### src/rtl/uart_pkg.sv
// rtl/uart_pkg.sv - shared UART state encodings and enable constants
package uart_pkg;

  localparam int STATE_W = 5;

  localparam logic ENABLE  = 1'b1;
  localparam logic DISABLE = 1'b0;

  typedef enum logic [STATE_W-1:0] {
    INTERVAL  = 5'b00001,
    STARTBIT  = 5'b00010,
    DATABITS  = 5'b00100,
    PARITYBIT = 5'b01000,
    STOPBIT   = 5'b10000
  } state_e;

endpackage

### src/rtl/tmr_vote.sv
// rtl/tmr_vote.sv - bitwise 2-of-3 majority voter
module tmr_vote #(
  parameter int W = 1
) (
  input  logic [W-1:0] a,
  input  logic [W-1:0] b,
  input  logic [W-1:0] c,
  output logic [W-1:0] y
);

  assign y = (a & b) | (a & c) | (b & c);

endmodule

### src/rtl/fsm_tx.sv
// rtl/fsm_tx.sv - UART transmit controller with one-entry holding register
// and triplicated, majority-voted state and bit counter
module fsm_tx
  import uart_pkg::*;
#(
  parameter int DATA_BITS = 8,
  parameter bit TMR_EN    = 1'b1
) (
  input  logic                 clk,
  input  logic                 rst,
  input  logic                 p_Enable_i,
  input  logic                 BaudSig_i,
  input  logic                 p_ParityEnable_i,
  input  logic                 p_ParityOdd_i,
  input  logic                 p_TwoStop_i,
  input  logic [DATA_BITS-1:0] Data_i,
  input  logic                 DataValid_i,
  output logic                 DataReady_o,
  output logic                 Tx_o,
  output logic [STATE_W-1:0]   State_o,
  output logic [3:0]           BitCounter_o,
  output logic                 Busy_o,
  output logic                 ByteDone_o
);

  localparam logic [3:0] LAST_BIT = 4'(DATA_BITS - 1);

  logic [STATE_W-1:0]   st_a, st_b, st_c, st_vote;
  logic [3:0]           cnt_a, cnt_b, cnt_c, cnt_vote;
  state_e               st_v, st_d;
  logic [3:0]           cnt_d;
  logic [DATA_BITS-1:0] shift_q, shift_d, hold_data;
  logic                 hold_valid, capture, load;
  logic                 parity_q, parity_d;
  logic                 two_stop_q, two_stop_d;
  logic                 stop_cnt_q, stop_cnt_d;
  logic                 tx_q, tx_d;
  logic                 done_q, done_d;

  assign DataReady_o = !hold_valid && p_Enable_i;
  assign capture     = DataValid_i && DataReady_o;

  // capture needs an empty register and load needs a full one, so they never collide
  always_ff @(posedge clk or posedge rst) begin
    if (rst) begin
      hold_valid <= DISABLE;
      hold_data  <= '0;
    end else if (load) begin
      hold_valid <= DISABLE;
    end else if (capture) begin
      hold_valid <= ENABLE;
      hold_data  <= Data_i;
    end
  end

  always_ff @(posedge clk or posedge rst) begin
    if (rst) begin
      st_a       <= INTERVAL;
      cnt_a      <= '0;
      shift_q    <= '0;
      parity_q   <= 1'b0;
      two_stop_q <= 1'b0;
      stop_cnt_q <= 1'b0;
      tx_q       <= 1'b1;
      done_q     <= DISABLE;
    end else begin
      st_a       <= st_d;
      cnt_a      <= cnt_d;
      shift_q    <= shift_d;
      parity_q   <= parity_d;
      two_stop_q <= two_stop_d;
      stop_cnt_q <= stop_cnt_d;
      tx_q       <= tx_d;
      done_q     <= done_d;
    end
  end

  generate
    if (TMR_EN) begin : g_tmr
      // every copy is rewritten from the voted next state, scrubbing a single upset
      always_ff @(posedge clk or posedge rst) begin
        if (rst) begin
          st_b  <= INTERVAL;
          st_c  <= INTERVAL;
          cnt_b <= '0;
          cnt_c <= '0;
        end else begin
          st_b  <= st_d;
          st_c  <= st_d;
          cnt_b <= cnt_d;
          cnt_c <= cnt_d;
        end
      end

      tmr_vote #(.W(STATE_W)) u_vote_st (.a(st_a), .b(st_b), .c(st_c), .y(st_vote));
      tmr_vote #(.W(4)) u_vote_cnt (.a(cnt_a), .b(cnt_b), .c(cnt_c), .y(cnt_vote));
    end else begin : g_single
      assign st_b     = st_a;
      assign st_c     = st_a;
      assign cnt_b    = cnt_a;
      assign cnt_c    = cnt_a;
      assign st_vote  = st_a;
      assign cnt_vote = cnt_a;
    end
  endgenerate

  assign st_v = state_e'(st_vote);

  // tx_d is the bit that will be on the line in the state being entered
  always_comb begin
    st_d       = st_v;
    cnt_d      = cnt_vote;
    shift_d    = shift_q;
    parity_d   = parity_q;
    two_stop_d = two_stop_q;
    stop_cnt_d = stop_cnt_q;
    tx_d       = tx_q;
    done_d     = DISABLE;
    load       = 1'b0;

    case (st_v)
      INTERVAL: begin
        cnt_d = '0;
        tx_d  = 1'b1;
        if (BaudSig_i && hold_valid && p_Enable_i) load = 1'b1;
      end
      STARTBIT: begin
        if (BaudSig_i) begin
          st_d  = DATABITS;
          cnt_d = '0;
          tx_d  = shift_q[0];
        end
      end
      DATABITS: begin
        if (BaudSig_i) begin
          shift_d = shift_q >> 1;
          if (cnt_vote == LAST_BIT) begin
            cnt_d = '0;
            if (p_ParityEnable_i) begin
              st_d = PARITYBIT;
              tx_d = parity_q;
            end else begin
              st_d       = STOPBIT;
              tx_d       = 1'b1;
              stop_cnt_d = 1'b0;
            end
          end else begin
            cnt_d = cnt_vote + 4'd1;
            tx_d  = shift_q[1];
          end
        end
      end
      PARITYBIT: begin
        if (BaudSig_i) begin
          st_d       = STOPBIT;
          tx_d       = 1'b1;
          stop_cnt_d = 1'b0;
        end
      end
      STOPBIT: begin
        if (BaudSig_i) begin
          if (two_stop_q && !stop_cnt_q) begin
            stop_cnt_d = 1'b1;
          end else begin
            done_d = ENABLE;
            if (hold_valid && p_Enable_i) begin
              load = 1'b1;
            end else begin
              st_d = INTERVAL;
              tx_d = 1'b1;
            end
          end
        end
      end
      default: begin
        st_d  = INTERVAL;
        cnt_d = '0;
        tx_d  = 1'b1;
      end
    endcase

    // parity and stop mode are frozen here so the frame in flight ignores later input changes
    if (load) begin
      st_d       = STARTBIT;
      cnt_d      = '0;
      shift_d    = hold_data;
      parity_d   = (^hold_data) ^ p_ParityOdd_i;
      two_stop_d = p_TwoStop_i;
      stop_cnt_d = 1'b0;
      tx_d       = 1'b0;
    end
  end

  assign Tx_o         = tx_q;
  assign State_o      = st_vote;
  assign BitCounter_o = cnt_vote;
  assign Busy_o       = (st_vote != INTERVAL);
  assign ByteDone_o   = done_q;

endmodule

### config.mk
export PLATFORM = asap7
export DESIGN_NAME = fsm_tx
export DESIGN_NICKNAME = d
export VERILOG_FILES = /design/src/rtl/uart_pkg.sv /design/src/rtl/tmr_vote.sv /design/src/rtl/fsm_tx.sv
export SDC_FILE = /design/constraint.sdc
export NUM_CORES = 1
export LEC_CHECK = 0
export BUFFER_PORTS_ARGS = -buffer_cell BUFx2_ASAP7_75t_R
export CORE_UTILIZATION = 52
export CORNER = WC
export DETAILED_ROUTE_END_ITERATION = 10
export GPL_TIMING_DRIVEN = 0
export PLACE_DENSITY = 0.77
export SLEW_MARGIN = 0
export SYNTH_ARGS = -nofsm -noshare
export SYNTH_HDL_FRONTEND = slang
export SYNTH_SLANG_ARGS = --single-unit
### constraint.sdc
# times in ps, capacitances in fF
create_clock -name clk -period 390 [get_ports clk]
set_clock_uncertainty 15 [all_clocks]
set_input_delay 19.5 -clock clk [delete_from_list [all_inputs] [get_ports clk]]
set_output_delay 19.5 -clock clk [all_outputs]
set_load 1 [all_outputs]
## Word level (Yosys, flattened, before mapping)

Cells that the tools add are included.

- Register bits after elaboration: 31
- Output and inout bits: 13
- Logic and storage cells: 99

- Add/subtract/negate cells: 1
- Equality and inequality tests: 16
- Mux-type cells: 46
- Bitwise logic cells: 8
- Reduce and logical (&&, ||, !) cells: 18

Operators with widths:

| kind | number |
|---|---|
| 2-to-1 mux 5 bit | 9 |
| != test 3 bit, second input constant | 9 |
| 2-to-1 mux 1 bit | 25 |
| case mux 5 bit (5 select lines) | 1 |
| 2-to-1 mux 8 bit | 3 |
| 2-to-1 mux 4 bit | 4 |
| case mux 4 bit (3 select lines) | 1 |
| bitwise OR 5 bit | 2 |
| bitwise OR 4 bit | 2 |
| parity 8 bit | 1 |
| AND reduction 7 bit | 1 |
| logical AND 1 bit | 6 |
| AND reduction 6 bit | 1 |
| nonzero test 2 bit | 3 |
| AND 5 bit | 1 |
| == test 5 x 1 -> 1 bit, second input constant | 1 |
| == test 5 x 2 -> 1 bit, second input constant | 1 |
| == test 5 x 3 -> 1 bit, second input constant | 1 |
| == test 5 x 4 -> 1 bit, second input constant | 1 |
| == test 5 bit, second input constant | 1 |
| != test 5 x 1 -> 1 bit, second input constant | 1 |
| adder 4 x 1 -> 4 bit, second input constant | 1 |
| AND 4 bit | 1 |
| == test 4 x 3 -> 1 bit, second input constant | 1 |
| 9 further kinds | 11 |

## Logic depth before layout (Yosys ltp)

Gate-level depths: netlist of the first run.

- Depth in word-level cells: 8
- Mapped depth: 7
- Depth with buffers taken out: 5

## By module

Synthesis of the first run repeated with hierarchy kept, for this count alone.

- Cells, all modules: 205
- Area, all modules: 28.183 um^2

Modules (own cells, without submodules):

| module | times used | cells each | area an instance (um^2) |
|---|---|---|---|
| fsm_tx | 1 | 196 | 27.002 |
| tmr_vote at g_tmr.u_vote_st | 1 | 5 | 0.656 |
| tmr_vote at g_tmr.u_vote_cnt | 1 | 4 | 0.525 |

## Worst setup path after synthesis of the first run

OpenSTA, ideal clock, no wires.

- Kind: reg2reg
- Start point: register st_c[2]
- End point: register two_stop_q
- Arrival: 358.6 ps
- Slack: -17.6 ps
- Stages on the path, launching flop included: 7
- Clock period less this slack: 407.6 ps
- Cells stage by stage: DFFASRHQNx1 -> AND2x4 -> AND4x2 -> AO21x2 -> BUFx4f -> AO21x1 -> OA21x2

- Longest elaborated chain between the ends: 5

RTL lines:

| item | line | source |
|---|---|---|
| start, declared | fsm_tx.sv:28 | `logic [STATE_W-1:0] st_a, st_b, st_c, st_vote;` |
| start signal, assigned | fsm_tx.sv:89 | `st_c <= st_d;` |
| AND 5 bit (*) | tmr_vote.sv:11 | `assign y = (a & b) \| (a & c) \| (b & c);` |
| bitwise OR 5 bit | tmr_vote.sv:11 |  |
| bitwise OR 5 bit (*) | tmr_vote.sv:11 |  |
| == test 5 bit or == test 5 x 1 -> 1 bit (tied branches) | fsm_tx.sv:121 | `case (st_v)` |
| case mux 1 bit (2 select lines) (*) | fsm_tx.sv:121 |  |
| end signal, assigned | fsm_tx.sv:71 | `two_stop_q <= two_stop_d;` |
| end, declared | fsm_tx.sv:35 | `logic two_stop_q, two_stop_d;` |

Every way passes the cells marked *; elsewhere a longest branch is shown, timed or not.
A chain may end at the register's enable or synchronous reset.

## Worst setup path in the final report of the first run

- Start point: register st_c[3]
- End point: register cnt_c[1]

- Longest elaborated chain between the ends: 7

RTL lines:

| item | line | source |
|---|---|---|
| AND 5 bit (*) | tmr_vote.sv:11 |  |
| bitwise OR 5 bit | tmr_vote.sv:11 |  |
| bitwise OR 5 bit (*) | tmr_vote.sv:11 |  |
| == test 5 bit or == test 5 x 4 -> 1 bit (tied branches) | fsm_tx.sv:121 |  |
| OR reduction 2 bit (no line) | -- |  |
| case mux 4 bit (3 select lines) | fsm_tx.sv:121 |  |
| 2-to-1 mux 4 bit (*) | fsm_tx.sv:183 | `if (load) begin` |
| via cnt_d[1] | fsm_tx.sv:31 | `logic [3:0] cnt_d;` |
| end signal, assigned | fsm_tx.sv:91 | `cnt_c <= cnt_d;` |
| end, declared | fsm_tx.sv:29 | `logic [3:0] cnt_a, cnt_b, cnt_c, cnt_vote;` |

Mark *: on every way through the listed nets, which the timed path passes. The rest lies on a longest branch.

==> flow_summary_export.csv, run 1 <==
group,metric,value,unit
pwr,pwr_density_cell,9210,nW/um^2
placement,dp_hpwl,382,microns
floorplan,num_rows,26,
synth,yosys_most_used_dff,"DFFASRHQNx1",
placement,portBuffers,27,
floorplan,design.die.area,86.1,sq um
synth,yosysMostFrequentCell,"DFFASRHQNx1",
layout,design_area,36.4,sq um
detailed_routing,drtAntennaViolNets,0,
global_route,track_usage,8.48,%
detailed_routing,vias,2190,
synth,yosys_warnings,1,
synth,synth_common_cells,"31 x DFFASRHQNx1, 17 x OA21x2, 16 x INVx1",
setup_path,critPathMaxFanout,10,
synth,synth_seq_cells,31,
clock_tree,clock_sinks,31,
global_route,grt_overflow,0,
sta,relSlewSlack,58.8,%
job,max-cap-violations,0,
synth,synth_area,27.6,sq um
floorplan,chipWidth,9.28,microns
setup_path,timing_worst_setup_path_type,"reg -> reg",
sta,rsz0062_at_grt,"yes",
status,failed_checks,"setup timing",
sta,post-route-min-period,409,ps
placement,dp_worst_setup_slack,-34.9,ps
layout,fillers,274,
clock_tree,cts_buffers,5,
synth,yosysSeqAreaShare,42.6,%
setup_path,crit_path_end_kind,"flip-flop",
min_path,holdCritPathClass,"in -> reg",
floorplan,start_util,54.2,%
floorplan,fp.dieH,9.28,microns
clock_tree,cts_max_path_buffers,2,
synth,ys_async_sr_fraction,100,%
synth,yosys.area.top_type,"DFFASRHQNx1",
sta,worst_hold_slack,6.25,ps
pwr,power_leakage,404,nW
setup_path,required,431,ps
sta,hold_violations,0,
detailed_routing,drt-m2-wl,206,microns
detailed_routing,route.m4.wl,66,microns
detailed_routing,drtIter0Drc,33,
placement,place.gp.congestion,0.516,
status,outcome,"finished with violations",
layout,nets,304,
layout,drive_gt1_share,49.8,%
sta,finalCritPeriodShare,105,%
setup_path,worstSetupStartpointType,"flip-flop",
clock_tree,clkSlewWorstSetupHoldPaths,48,ps
synth,avgSynthCellArea,0.147,sq um
synth,yosys-top-cells-area,"DFFASRHQNx1 43%, OA21x2 6.3%, OAI21x1 5.1%",
synth,netlist-cell-type-count,38,
global_route,grt_max_degree,20,
clock_tree,clock_latency,77,ps
layout,diodes,0,
sta,setup_viol,19,
detailed_routing,totalWireLength,555,microns
synth,syn_inst,187,
sta,fmax,2450,MHz
detailed_routing,wl_per_cell,1.63,microns
detailed_routing,viasPerCell,6.42,
detailed_routing,first_pass_iters,3,
sta,setup_ws,-18.9,ps
placement,placed_area,32.7,sq um
clock_tree,clockRootBuffer,"BUFx2",
layout,area_delta_synth_final,32.1,%
sta,tightest_slew,132,ps
setup_path,arrival,450,ps
pwr,max-vdd-ir-drop,2.85,mV
detailed_routing,post-route-drc-count,0,
floorplan,core_area,50.8,sq um
clock_tree,cts_htree_levels,2,
global_route,grt_first_pass_wirelength,928,microns
synth,synth_top_cell_area_share,42.6,%
detailed_routing,dr_wl_m3,265,microns
clock_tree,cts_tree,"built",
floorplan,io_pins,29,
global_route,grt_pass1_vias,1944,
sta,slew_violations,0,
==> cell usage in the layout, fill, tap and decap left out, types with 4 or more instances in the layout <==
cell         instances
BUFx6f               5
INVx1               15
AND3x1              10
BUFx2               69
AO21x1               5
NAND2x1             14
XNOR2x2              6
AND2x2              13
OA211x2              4
DFFASRHQNx1         31
BUFx3                9
TIEHIx1             31
OAI21x1             12
AO221x1              9
OA21x2              17
==> sequential cells by signal, summed over array words and instances, names as in the netlist <==
register	flops
hold_valid	1
cnt_c	4
parity_q	1
st_c	5
ByteDone_o	1
stop_cnt_q	1
two_stop_q	1
hold_data	8
Tx_o	1
shift_q	8
==> where the power goes <==
group | internal (mW) | switching [mW]
Sequential | 0.100 | 0.0200
Combinational | 0.0999 | 0.0625
Clock | 0.0262 | 0.0262
==> critical path: stages (launching register included) <==
cell and delay, ps:
DFFASRHQNx1 100, BUFx6f 39, AND3x1 32, AND3x1 33, AO21x2 52, NAND2x2 35
BUFx6f 43, OA21x2 36
==> routing by layer <==
metal | vias up | part of all wire (%) | GRT usage [%]
M1 | 821 | - | -
M7 | - | 0 | 0
M5 | 0 | 2.9 | 2.51
M6 | 0 | 0 | 0
M3 | 162 | 48 | 16.3
M2 | 1184 | 37 | 20.1
M4 | 23 | 12 | 2.60
==> kinds of logic (layout without fill, tap and decap cells) <==
family	after synthesis	in the layout	share of synthesized area [%]
xor+xnor	9	9	5.24
buf+inv	33	105	7.94
simple gates	54	54	18.6
compound gates	59	59	25.4
other cells	1	31	0.159
flops	31	31	42.6
==> metrics by stage <==
| step | power [mW] | util [%] | TNS, ps | cells |
|---|---|---|---|---|
| 2_1_floorplan | 0.253 | - | -64.0 | 217 |
| 3_3_place_gp | 0.270 | 63.9 | -452 | 296 |
| 3_5_place_dp | 0.272 | 64.4 | -442 | 297 |
| 4_1_cts | 0.334 | 71.3 | -223 | 339 |
| 5_1_grt | 0.347 | 71.7 | -491 | 341 |
| 6_report | 0.335 | 71.7 | -267 | 341 |
==> final timing paths <==
path,start,to,slack (ps),cells after the start
max in group asynchronous,rst,cnt_c[1],246,7
setup / recovery,st_c[3],cnt_c[1],-19,7
setup reg to reg,st_c[3],cnt_c[1],-19,7
hold / removal,Data_i[3],hold_data[3],6,4
hold reg to reg,hold_data[5],shift_q[5],71,1
min in group asynchronous,rst,st_c[0],23,6
==> layout make-up <==
class	instances	area, sq um	area share (%)
well taps	52	1.52	4.16
inverters	18	0.860	2.36
plain buffers	13	1.30	3.56
tie cells	31	1.36	3.72
repair buffers	66	5.12	14.1
clock inverters	1	0.0729	0.200
clock buffers	7	0.744	2.04
multi-input cells	122	13.7	37.6
flip-flops and latches	31	11.8	32.3
==> what timing repair did <==
item,4_1_cts,5_1_grt
setup buffers,12,2
pin swaps,5,2
hold buffers,24,0
setup endpoints to repair,18,28
gates resized for setup,6,1
hold endpoints to repair,22,0
(Power assumes the default switching activity.)
==> run 2: changes to the inputs <==
--- a/config.mk
+++ b/config.mk
@@ -6,11 +6,12 @@
 export NUM_CORES = 1
 export LEC_CHECK = 0
 export BUFFER_PORTS_ARGS = -buffer_cell BUFx2_ASAP7_75t_R
-export CORE_UTILIZATION = 52
+export CELL_PAD_IN_SITES_DETAIL_PLACEMENT = 0
+export CELL_PAD_IN_SITES_GLOBAL_PLACEMENT = 1
+export CORE_UTILIZATION = 50
 export CORNER = WC
 export DETAILED_ROUTE_END_ITERATION = 10
-export GPL_TIMING_DRIVEN = 0
-export PLACE_DENSITY = 0.77
+export PLACE_DENSITY_LB_ADDON = 0.1
 export SLEW_MARGIN = 0
 export SYNTH_ARGS = -nofsm -noshare
 export SYNTH_HDL_FRONTEND = slang
==> constraint.sdc (replaced) <==
# times in ps, capacitances in fF
create_clock -name clk -period 520 [get_ports clk]
set_clock_uncertainty 15 [all_clocks]
set_input_delay 26 -clock clk [delete_from_list [all_inputs] [get_ports clk]]
set_output_delay 26 -clock clk [all_outputs]
set_load 1 [all_outputs]
==> flow_summary_export.csv, run 2 (synthesis gave the netlist of run 1 again) <==
group,metric,value,unit
status,outcome,"completed",
sta,setup_ws,32.3,ps
placement,dp_hpwl,385,microns
sta,hold_violations,0,
clock_tree,cts_tree,"built",
layout,drive_gt1_share,43.8,%
clock_tree,post-cts-setup-buffers,0,
sta,tightest_slew,228,ps
detailed_routing,route.m4.wl,45,microns
floorplan,fp.dieH,9.42,microns
placement,portBuffers,28,
detailed_routing,viasPerCell,6.45,
detailed_routing,wl_per_cell,1.65,microns
floorplan,num_rows,27,
setup_path,path_cells,"AND3x1 -> AND3x1 -> AO21x2 -> NAND2x2 -> OA211x2",
placement,placed_area,31.3,sq um
clock_tree,cts_buffers,5,
setup_path,arrival,540,ps
placement,dp_worst_setup_slack,47.3,ps
layout,final_common_cell,"BUFx2",
global_route,grt_first_pass_wirelength,877,microns
setup_path,critPathMaxFanout,15,
detailed_routing,vias,2024,
detailed_routing,dr.max_layer_used,"M5",
setup_path,slowest_stage,"DFFASRHQNx1",
setup_path,r2r_slack,32,ps
detailed_routing,dr_wl_m3,273,microns
layout,layout_common_cells,"55 x BUFx2, 31 x DFFASRHQNx1, 31 x TIEHIx1",
detailed_routing,post-route-drc-count,0,
sta,setup_viol,0,
pwr,power,0.237,mW
sta,relSlewSlack,28.9,%
floorplan,core_area,53.5,sq um
layout,fillers,296,
clock_tree,cts_max_path_buffers,2,
floorplan,start_util,51.5,%
setup_path,critPathLaunch,"st_c[4]",
setup_path,crit_path_end_kind,"flip-flop",
detailed_routing,drt-m2-wl,183,microns
job,max-cap-violations,0,
layout,design_area,33.6,sq um
pwr,pwr_density_cell,7050,nW/um^2
global_route,grt_overflow,0,
layout,nets,275,
clock_tree,cts_hold_buf,20,
layout,biggestRegsByFlops,"hold_data (8), shift_q (8), st_c (5)",
setup_path,worstSetupStartpointType,"flip-flop",
clock_tree,cts_htree_levels,2,
floorplan,io_pins,29,
setup_path,worst-r2r-cell-count,5,
clock_tree,clockRootBuffer,"BUFx2",
clock_tree,clock_latency,75,ps
layout,diodes,0,
layout,utilization,62.7,%
setup_path,cp-endpoint,"cnt_c[0]",
global_route,grt_max_degree,32,
setup_path,path_common_cell,"AND3x1",
setup_path,timing_worst_setup_path_type,"reg -> reg",
sta,post-route-min-period,488,ps
placement,place.gp.congestion,0.595,
setup_path,required,573,ps
global_route,grt_pass1_vias,1893,
detailed_routing,drtIter0Drc,78,
pwr,power_leakage,337,nW
sta,setup-tns-final,0,ps
pwr,max-vdd-ir-drop,1.92,mV
setup_path,slowest_delay,142,ps
setup_path,reg2reg_from,"st_c[4]",
sta,finalCritPeriodShare,93.8,%
detailed_routing,drtAntennaViolNets,0,
detailed_routing,first_pass_iters,4,
detailed_routing,totalWireLength,518,microns
floorplan,design.die.area,88.8,sq um
layout,area_delta_synth_final,21.8,%
sta,fmax,2050,MHz
clock_tree,cts-resized-gates,0,
setup_path,r2r-end,"cnt_c[0]",
sta,slew_violations,0,
floorplan,chipWidth,9.42,microns
clock_tree,clock_sinks,31,
global_route,track_usage,7.76,%
clock_tree,clkSlewWorstSetupHoldPaths,48,ps
sta,rsz0062_at_grt,"no",
min_path,holdCritPathClass,"in -> async",
[run 2: cell count changes in the layout (fill, tap and decap cells not counted), sizes merged]
cell  delta
BUF     -29
[run 2: worst min path at each step]
stage,to,slack [ps],cells past startpoint
after global placement,hold_data[1],51,2
after global routing,hold_data[7],7,4
after detailed placement,hold_data[0],52,2
after floorplan,two_stop_q,26,1
final,hold_data[6],5,3
after CTS,hold_data[6],7,3
[run 2: routing by layer]
metal  global-route usage (%)  vias up
M7                          0        -
M6                          0        0
M5                       2.09        0
M4                       2.70       18
M3                       16.4      134
M2                       16.4     1109
M1                          -      763
[run 2: critical path, delay by kind of cell, from the launching register on]
kind	cells	cell delay, ps
compound gates	2	148
simple gates	3	172
flops	1	142
[run 2: per-stage QoR]
stage / hold slack (ps) / std cells
3_3_place_gp: 51.1 / 286
3_5_place_dp: 51.7 / 286
2_1_floorplan: 25.8 / 217
5_1_grt: 6.57 / 314
4_1_cts: 6.90 / 314
6_report: 4.57 / 314
[run 2: area by class of cell]
cell class / count / area (sq um) / area share [%]
Inverter: 18 / 0.860 / 2.56
Multi-Input combinational cell: 122 / 13.6 / 40.4
Tap cell: 54 / 1.57 / 4.69
Clock inverter: 1 / 0.0875 / 0.261
Sequential cell: 31 / 11.8 / 35.0
Clock buffer: 7 / 0.714 / 2.13
Timing Repair Buffer: 50 / 3.65 / 10.9
Tie cell: 31 / 1.36 / 4.04
[run 2: where the power goes]
group	internal [mW]	switching [mW]	leakage [nW]	total, mW
clock	0.0185	0.0190	12.7	0.0376
sequential	0.0752	0.0157	72.6	0.0910
combinational	0.0655	0.0423	252	0.108
